===== src/rtl/neuron_mac_pkg.sv =====
// Shared fixed-point defaults, FSM state encoding and a clog2 helper
// for the neuron MAC datapath.
package neuron_mac_pkg;

    localparam int unsigned N_DEF  = 16;
    localparam int unsigned Q_DEF  = 12;
    localparam int          FX_ONE = 1 << Q_DEF;
    localparam int          FX_MAX = (1 << (N_DEF - 1)) - 1;
    localparam int          FX_MIN = -FX_MAX;

    typedef enum logic [2:0] {
        IDLE  = 3'd0,
        ACC   = 3'd1,
        DRAIN = 3'd2,
        FIN   = 3'd3,
        OUT   = 3'd4
    } state_t;

    // Ceiling log2, returns 0 for inputs of 0 or 1
    function automatic int unsigned clog2(input int unsigned v);
        int unsigned r;
        r = 0;
        for (int unsigned p = 1; p < v; p = p << 1) begin
            r = r + 1;
        end
        return r;
    endfunction

endpackage


===== src/rtl/neuron_mac_sat_rescale.sv =====
// Rescales the full-precision sum back to Q format (floor), clamps it
// symmetrically to +/-(2^(N-1)-1) and encodes it as sign-magnitude or
// two's complement. Purely combinational.
module fx_sat_rescale
    import neuron_mac_pkg::*;
#(
    parameter int unsigned N      = N_DEF,
    parameter int unsigned Q      = Q_DEF,
    parameter int unsigned ACCW   = 2 * N_DEF + 4,
    parameter bit          OUT_SM = 1'b1
) (
    input  logic signed [ACCW-1:0] s,
    output logic        [N-1:0]    phase,
    output logic                   ovf
);

    localparam logic signed [ACCW-1:0] PMAX = {{(ACCW-N+1){1'b0}}, {(N-1){1'b1}}};
    localparam logic signed [ACCW-1:0] NMAX = -PMAX;
    localparam logic        [N-1:0]    PMAX_N = {1'b0, {(N-1){1'b1}}};
    localparam logic        [N-1:0]    NMAX_N = {1'b1, {(N-2){1'b0}}, 1'b1};

    logic signed [ACCW-1:0] sh;
    logic                   hi;
    logic                   lo;
    logic        [N-1:0]    r_n;
    logic                   neg;
    logic        [N-2:0]    mag;

    assign sh = s >>> Q;

    // Clamp, then encode; the symmetric clamp keeps |r| within N-1 bits
    always_comb begin
        hi  = (sh > PMAX);
        lo  = (sh < NMAX);
        ovf = hi | lo;
        r_n = sh[N-1:0];
        if (hi) begin
            r_n = PMAX_N;
        end else if (lo) begin
            r_n = NMAX_N;
        end
        neg = r_n[N-1];
        mag = neg ? (~r_n[N-2:0] + {{(N-2){1'b0}}, 1'b1}) : r_n[N-2:0];
        if (OUT_SM) begin
            phase = {neg, mag};
        end else begin
            phase = r_n;
        end
    end

endmodule


===== src/rtl/neuron_mac.sv =====
// Streaming dot-product neuron: LEN (x,w) beats are multiplied into a
// product register, accumulated at full precision, biased, rescaled and
// saturated into one phase word for the activation LUT.
module neuron_mac
    import neuron_mac_pkg::*;
#(
    parameter int unsigned N      = N_DEF,
    parameter int unsigned Q      = Q_DEF,
    parameter int unsigned LEN    = 8,
    parameter bit          OUT_SM = 1'b1
) (
    input  logic         clk,
    input  logic         rst,
    input  logic         start,
    input  logic [N-1:0] bias,
    input  logic         in_valid,
    output logic         in_ready,
    input  logic [N-1:0] x,
    input  logic [N-1:0] w,
    output logic         out_valid,
    input  logic         out_ready,
    output logic [N-1:0] phase,
    output logic         ovf,
    output logic         busy
);

    localparam int unsigned ACCW = 2 * N + clog2(LEN) + 1;
    localparam int unsigned CW   = clog2(LEN + 1);

    state_t                 state;
    state_t                 state_nxt;
    logic        [CW-1:0]   count;
    logic signed [2*N-1:0]  prod;
    logic                   prod_valid;
    logic signed [ACCW-1:0] acc;
    logic        [N-1:0]    bias_q;
    logic signed [ACCW-1:0] sum;
    logic        [N-1:0]    sat_phase;
    logic                   sat_ovf;
    logic                   beat;
    logic                   last_beat;

    assign in_ready  = (state == ACC);
    assign out_valid = (state == OUT);
    assign busy      = (state != IDLE);
    assign beat      = in_valid & in_ready;
    assign last_beat = beat & (count == CW'(LEN - 1));

    assign sum = acc + ({{(ACCW-N){bias_q[N-1]}}, bias_q} <<< Q);

    fx_sat_rescale #(
        .N      (N),
        .Q      (Q),
        .ACCW   (ACCW),
        .OUT_SM (OUT_SM)
    ) u_sat (
        .s      (sum),
        .phase  (sat_phase),
        .ovf    (sat_ovf)
    );

    // State register
    always_ff @(posedge clk or negedge rst) begin
        if (!rst) begin
            state <= IDLE;
        end else begin
            state <= state_nxt;
        end
    end

    // Next-state logic
    always_comb begin
        state_nxt = state;
        case (state)
            IDLE:    if (start) state_nxt = ACC;
            ACC:     if (last_beat) state_nxt = DRAIN;
            DRAIN:   state_nxt = FIN;
            FIN:     state_nxt = OUT;
            OUT:     if (out_ready) state_nxt = IDLE;
            default: state_nxt = IDLE;
        endcase
    end

    // Datapath: beat counter, product pipeline, accumulator, output register
    always_ff @(posedge clk or negedge rst) begin
        if (!rst) begin
            count      <= '0;
            prod       <= '0;
            prod_valid <= 1'b0;
            acc        <= '0;
            bias_q     <= '0;
            phase      <= '0;
            ovf        <= 1'b0;
        end else begin
            // The accumulator trails the product register by one cycle, so
            // the last product is folded in during DRAIN.
            prod_valid <= beat;
            if (prod_valid) begin
                acc <= acc + {{(ACCW-2*N){prod[2*N-1]}}, prod};
            end
            if (beat) begin
                prod  <= $signed(x) * $signed(w);
                count <= count + CW'(1);
            end
            if (state == IDLE && start) begin
                acc        <= '0;
                count      <= '0;
                bias_q     <= bias;
                prod_valid <= 1'b0;
            end
            if (state == FIN) begin
                phase <= sat_phase;
                ovf   <= sat_ovf;
            end
        end
    end

endmodule


===== config.mk =====
export PLATFORM = asap7
export DESIGN_NAME = neuron_mac
export DESIGN_NICKNAME = d
export VERILOG_FILES = /design/src/rtl/neuron_mac_pkg.sv /design/src/rtl/neuron_mac_sat_rescale.sv /design/src/rtl/neuron_mac.sv
export SDC_FILE = /design/constraint.sdc
export NUM_CORES = 1
export LEC_CHECK = 0
export BUFFER_PORTS_ARGS = -buffer_cell BUFx4_ASAP7_75t_R
export CAP_MARGIN = 15
export CORE_ASPECT_RATIO = 0.75
export CORE_MARGIN = 3
export CORE_UTILIZATION = 55
export CORNER = TC
export DETAILED_ROUTE_END_ITERATION = 16
export PLACE_DENSITY = 0.76
export REMOVE_ABC_BUFFERS = 1
export SLEW_MARGIN = 40
export SYNTH_ARGS = -nofsm -noshare
export SYNTH_HDL_FRONTEND = slang
export SYNTH_SLANG_ARGS = --single-unit

===== constraint.sdc =====
# times in ps, capacitances in fF
create_clock -name clk -period 910 [get_ports clk]
set_input_delay 45.5 -clock clk [delete_from_list [all_inputs] [get_ports clk]]
set_output_delay 45.5 -clock clk [all_outputs]
set_load 5 [all_outputs]

==> results of run 1 <==
==> routing by layer <==
metal / share of wire / track usage / vias to the layer above
M3: 0.48 / 0.150 / 1047
M4: 0.12 / 0.0217 / 69
M6: 0 / 0 / 2
M7: 0 / 0 / -
M1: - / - / 6574
M5: 0.017 / 0.0120 / 2
M2: 0.38 / 0.191 / 10357
==> state kept, by name, summed over array words and instances, names as in the netlist <==
register and cells:
bias_q 16, prod_valid 1, phase 16, acc 36, ovf 1, prod 32, count 4, state 3
==> cells in the final DEF, fill, tap and decap left out, drive strengths merged, types with 23 or more instances in the layout <==
cell       synthesis  routed
AO21              81      81
OR3               54      54
AND2             290     290
OAI21             39      39
INV              455     458
OA21              96      96
NOR2              79      79
MAJ               91      91
OA211             23      23
OR2               61      61
TIEHI              1     109
XNOR2            130     130
NAND2            102     102
FA               234     234
DFFASRHQN        109     109
XOR2             118     118
AND3              69      69
BUF              122     101
==> metrics by stage <==
step / hold WS, ps / setup WS (ps) / instance area [sq um]
global route: 8.67 / 29.5 / 282
floorplan: 24.3 / 54.0 / 264
detailed placement: 57.4 / 0.771 / 278
CTS: 8.89 / 66.0 / 282
global placement: 57.2 / 10.2 / 277
finish: 8.68 / 62.5 / 282
==> cell families (layout without fill, tap and decap cells) <==
group,count (synthesis),in the layout,share of synthesized area
xor gates and xnor gates,248,248,0.148
AOI/OAI and AO/OA,304,304,0.127
and+or+nand+nor,713,713,0.239
buffers and inverters,577,563,0.109
other,1,109,0.000163
DFF,109,109,0.154
adders and majority gates,325,325,0.222
==> final cells by class <==
| cell class | count | area, sq um | area share |
|---|---|---|---|
| clock buffers | 9 | 1.57 | 0.00558 |
| clock inverters | 7 | 1.69 | 0.00599 |
| inverters | 455 | 19.9 | 0.0706 |
| multi-input cells | 1590 | 198 | 0.701 |
| flip-flops and latches | 109 | 41.3 | 0.146 |
| well taps | 173 | 5.04 | 0.0179 |
| tie cells | 109 | 4.77 | 0.0169 |
| repair buffers | 92 | 10.1 | 0.0359 |
==> worst max path at each step <==
| stage | endpoint | slack, ps | cells past startpoint | startpoint |
|---|---|---|---|---|
| 2_1_floorplan | prod[28]$_DFFE_PN0P_ | 54 | 19 | w[2] |
| 3_3_place_gp | prod[27]$_DFFE_PN0P_ | 10 | 23 | w[1] |
| 3_5_place_dp | prod[27]$_DFFE_PN0P_ | 0.8 | 23 | w[1] |
| 4_1_cts | prod[29]$_DFFE_PN0P_ | 66 | 23 | w[1] |
| 5_1_grt | prod[31]$_DFFE_PN0P_ | 30 | 23 | w[1] |
| 6_report | prod[29]$_DFFE_PN0P_ | 63 | 23 | w[1] |
==> worst register-to-register path, delay by kind of cell, from the launching register on <==
kind / cells / stage delay (ps)
xor gates and xnor gates: 1 / 36
adders and majority gates: 3 / 91
buffers and inverters: 1 / 18
DFF: 1 / 93
AOI/OAI and AO/OA: 5 / 173
and+or+nand+nor: 6 / 255
==> repair_timing <==
action                    CTS  global route
hold endpoints to repair    4             0
hold buffers                1             0
setup buffers               0             0
==> qor.yml, run 1 <==
tns_ps: 0
areaGrowthSynthToFinish_pct: 5.17
clockBufferDepth: 2
cts_tree: "done"
wl_per_cell_um: 2.03
synth.yosys.seq_area_share: 0.154
die_area_sq_um: 792
cts_resized: 0
gp_congestion: 0.586
ys_warn_count: 1
htree_levels: 3
skew_ps: 5.17
nets: 2653
cp_max_fo: 23
yosysMostFrequentCell: "INVx1"
relSlewSlack: 0.410
fmax_mhz: 1180
first_pass_iters: 4
worst-setup-path-type: "in2reg"
wl_um: 5150
critPathMostFrequentCell: "FAx1"
grt_overflow_total: 0
syn_area_sq_um: 268
grt_pass1_vias: 16805
diodes: 0
route.m3.wl_um: 2490
ys_ff_latch: 109
clockRootBuffer: "BUFx8"
die_x_um: 31.5
critPathLaunchType: "input port"
finalMaxSlewViolations: 0
grt_pass1_wl_um: 8390
drive_gt1_frac: 0.396
tightest_slew_ps: 189
fin_cells: 2544
hold_path.class: "in2async"
fin_util: 0.596
end_kind: "flip-flop"
clkTransAtPathRegs_ps: 23
ant_nets: 0
num_vias: 18051
slowest_stage: "FAx1"
gr-usage-all-layers: 0.0774
crit_path_cell_trace: "BUFx4, AND2x2, FAx1, INVx1, FAx1, INVx1, FAx1, INVx1, FAx1, INVx1, FAx1, INVx1, FAx1, MAJx2, AND2x2, AO22x1, AO31x2, MAJx2, OA211x2, OA31x2, OA21x2, OA211x2, AOI221x1"
numCtsBuffers: 9
fillers: 2479
cap_violations: 0
worstRegToRegCells: 16
initial_core_util: 0.566
synth_top_cell_area_share: 0.178
ys_types: 45
synth_area_per_cell_sq_um: 0.118
synthArstFlopShare: 1.00
r2r-start: "acc[12]$_DFFE_PN0P_"
drtIter0Drc: 464
grt_max_degree: 51
hold_viol: 0
r2r_end: "phase[14]$_DFFE_PN0P_"
clk_latency_ps: 60
route.detailed.drc: 0
core_sq_um: 474
worstPathRequired_ps: 950
ys_top_cells_by_count: "453 x INVx1, 290 x AND2x2, 234 x FAx1"
period_needed_ps: 847
setup_viol: 0
drt-m2-wl_um: 1940
critPathArrivalTime_ps: 887
dp.cells: 2525
synth_cells: 2277
pin_count: 73
port_buffers: 72
critPathMaxStageDelay_ps: 131
status: "complete, no violations"
period_share: 0.931
rsz0062_at_grt: "no"
synth_area_leaders: "FAx1 18%, DFFASRHQNx1 15%, AND2x2 9.5%"
critPathTopFamily: "adder cells"
cts.sinks: 109
synth_ff_type: "DFFASRHQNx1"
synth.largest_area_cell: "FAx1"
rrSetupSlack_ps: 238
row_count: 69
wl_m4_um: 635
crit_buf_inv: 6
die_y_um: 25.1
dp.final_hpwl_um: 4290
viasPerCell: 7.10
Power of run 1 is not shown: default switching activity piles up to over one toggle a cycle in this logic, so the estimate is an artifact.
==> run 2: changes to the inputs <==
--- a/config.mk
+++ b/config.mk
@@ -12,9 +12,11 @@
 export CORE_UTILIZATION = 55
 export CORNER = TC
 export DETAILED_ROUTE_END_ITERATION = 16
-export PLACE_DENSITY = 0.76
+export PLACE_DENSITY_LB_ADDON = 0.15
 export REMOVE_ABC_BUFFERS = 1
 export SLEW_MARGIN = 40
 export SYNTH_ARGS = -nofsm -noshare
 export SYNTH_HDL_FRONTEND = slang
+export SYNTH_HIERARCHICAL = 1
+export SYNTH_MINIMUM_KEEP_SIZE = 0
 export SYNTH_SLANG_ARGS = --single-unit
==> constraint.sdc (replaced) <==
# times in ps, capacitances in fF
create_clock -name clk -period 1070 [get_ports clk]
set_input_delay 53.5 -clock clk [delete_from_list [all_inputs] [get_ports clk]]
set_output_delay 53.5 -clock clk [all_outputs]
set_load 5 [all_outputs]
==> run 2 against run 1 <==
Clock skew increased by 0.16 ps. First-iteration DRC count increased by 2.2%. Hold slack improved by 2.7 ps. Non-clock buffer count decreased by 7. Area after synthesis increased by 0.24%. Sequential share of layout area increased by 0.18 points. Clock-buffer cell count increased by 2. Via count increased by 1.3%. Sequential cell count unchanged. Cell area decreased by 1.2%.
==> qor.yml, run 2 <==
status: "complete, no violations"
cts_tree: "done"
crit_start: "w[5]"
critPathArrivalTime_ps: 958  # +71 ps
relSlewSlack: 0.428  # +0.0174
grt_max_degree: 59  # +16%
mostFrequentLayoutCell: "INVx1"
hold_path.class: "in2async"
wl_m4_um: 529  # -17%
route.detailed.drc: 0  # unchanged
route.m3.wl_um: 2560  # +2.7%
initial_core_util: 0.559  # -0.00791
ant_nets: 0  # unchanged
period_share: 0.859
tns_ps: 0  # unchanged
nets: 2614  # -1.5%
fmax_mhz: 1090
cts.sinks: 109  # unchanged
clk_latency_ps: 61  # about the same
multi_input_area_sq_um: 198  # about the same
num_vias: 18280  # +1.3%
cts_resized: 0  # unchanged
setup_viol: 0  # unchanged
synth_cells: 2269  # -0.35%
port_buffers: 72  # unchanged
gr-usage-all-layers: 0.0800  # +0.00257
regMostFlops: "acc"
fin_cells: 2506  # -1.5%
numCtsBuffers: 9  # unchanged
die_area_sq_um: 793  # +0.19%
ys_warn_count: 33  # +32
finalMaxSlewViolations: 0  # unchanged
drive_gt1_frac: 0.370  # -0.0261
gp_congestion: 0.600  # +2.4%
dp.final_hpwl_um: 4290  # +0.11%
grt-busiest-layer: "M2"
cts_setup_buffers: 0  # unchanged
grt_overflow_total: 0  # unchanged
period_needed_ps: 919
areaGrowthSynthToFinish_pct: 3.64
drt-m2-wl_um: 2040  # +5.2%
row_count: 70  # +1.4%
critPathLaunchType: "input port"
largest_register_ffs: 36  # unchanged
worst-setup-path-type: "in2reg"
die_y_um: 25.2  # about the same
ctsHoldBuffers: 0  # -1
viasPerCell: 7.29  # +2.8%
dp.cells: 2486  # -1.5%
drtIter0Drc: 474  # +2.2%
tightest_slew_ps: 183  # -5.58 ps
die_x_um: 31.5  # about the same
worstPathRequired_ps: 1109  # +159 ps
diodes: 0  # unchanged
core_sq_um: 482  # +1.7%
pin_count: 73  # unchanged
synth_area_per_cell_sq_um: 0.119  # +0.60%
cap_violations: 0  # unchanged
hold_viol: 0  # unchanged
cp_max_fo: 24  # +4.3%
syn_area_sq_um: 269  # +0.24%
clockBufferDepth: 2  # unchanged
clockRootBuffer: "BUFx8"
grt_util_m3: 0.158  # +0.00707
skew_ps: 5.33  # +0.157 ps
largestRegisters: "acc x36, prod x32"
use_m4: 0.0169  # -0.00479
first_pass_iters: 3  # -1
grt_pass1_wl_um: 8550  # +1.9%
register_area_sq_um: 41.3  # unchanged
wl_per_cell_um: 2.10  # +3.5%
wl_um: 5250  # +1.9%
r2r-start: "acc[12]$_DFFE_PN0P_"
m2_usage: 0.200  # +0.00841
clkTransAtPathRegs_ps: 20  # -3 ps
end_kind: "flip-flop"
htree_levels: 3  # unchanged
rsz0062_at_grt: "no"
grt_pass1_vias: 17035  # +1.4%
fillers: 2674  # +7.9%
layout_common_cells: "422 x INVx1, 270 x AND2x2, 236 x FAx1, 137 x XNOR2x2"
-- run 2: layout make-up --
type / instances / area share
Inverter: 422 / 0.0662
Clock inverter: 5 / 0.00256
Tie cell: 109 / 0.0171
Timing Repair Buffer: 85 / 0.0318
Multi-Input combinational cell: 1589 / 0.709
Tap cell: 176 / 0.0184
Clock buffer: 11 / 0.00664
Sequential cell: 109 / 0.148
-- run 2: worst paths after layout --
check                      slack, ps               endpoint  cells past startpoint
hold / removal                    11   phase[0]$_DFFE_PN0P_                      1
hold reg to reg                   68    prod[6]$_DFFE_PN0P_                      1
min in group clk                  20  bias_q[9]$_DFFE_PN0P_                      2
max in group asynchronous        930    acc[20]$_DFFE_PN0P_                      3
setup reg to reg                 224  phase[13]$_DFFE_PN0P_                     22
setup / recovery                 151   prod[30]$_DFFE_PN0P_                     23
-- run 2: layer usage --
layer | part of all wire | vias to the layer above
M7 | 0 | -
M6 | 0 | 0
M5 | 0.024 | 0
M4 | 0.10 | 102
M3 | 0.49 | 1046
M2 | 0.39 | 10624
M1 | - | 6508
-- run 2: worst max-delay path, stage by stage --
cell,delay (ps)
BUFx4,37
AND2x2,34
FAx1,41
INVx1,18
FAx1,98
OR3x1,48
INVx1,20
FAx1,72
XOR2x2,46
FAx1,90
INVx1,27
FAx1,30
MAJx2,41
OA21x2,26
OA21x2,28
OA211x2,40
AO21x1,33
OA21x2,25
OR5x1,45
AND4x1,25
OA21x2,29
OA211x2,33
AOI211x1,14
-- run 2: stage by stage --
step | hold WS [ps] | instance area [sq um] | setup slack, ps | utilization
global route | 16.6 | 279 | 126 | 0.579
detailed placement | 69.7 | 276 | 93.2 | 0.572
CTS | 16.7 | 278 | 161 | 0.577
finish | 11.4 | 279 | 151 | 0.579
global placement | 68.5 | 276 | 107 | 0.572
floorplan | 32.3 | 262 | 159 | -
Power of run 2 is left out for the same reason.
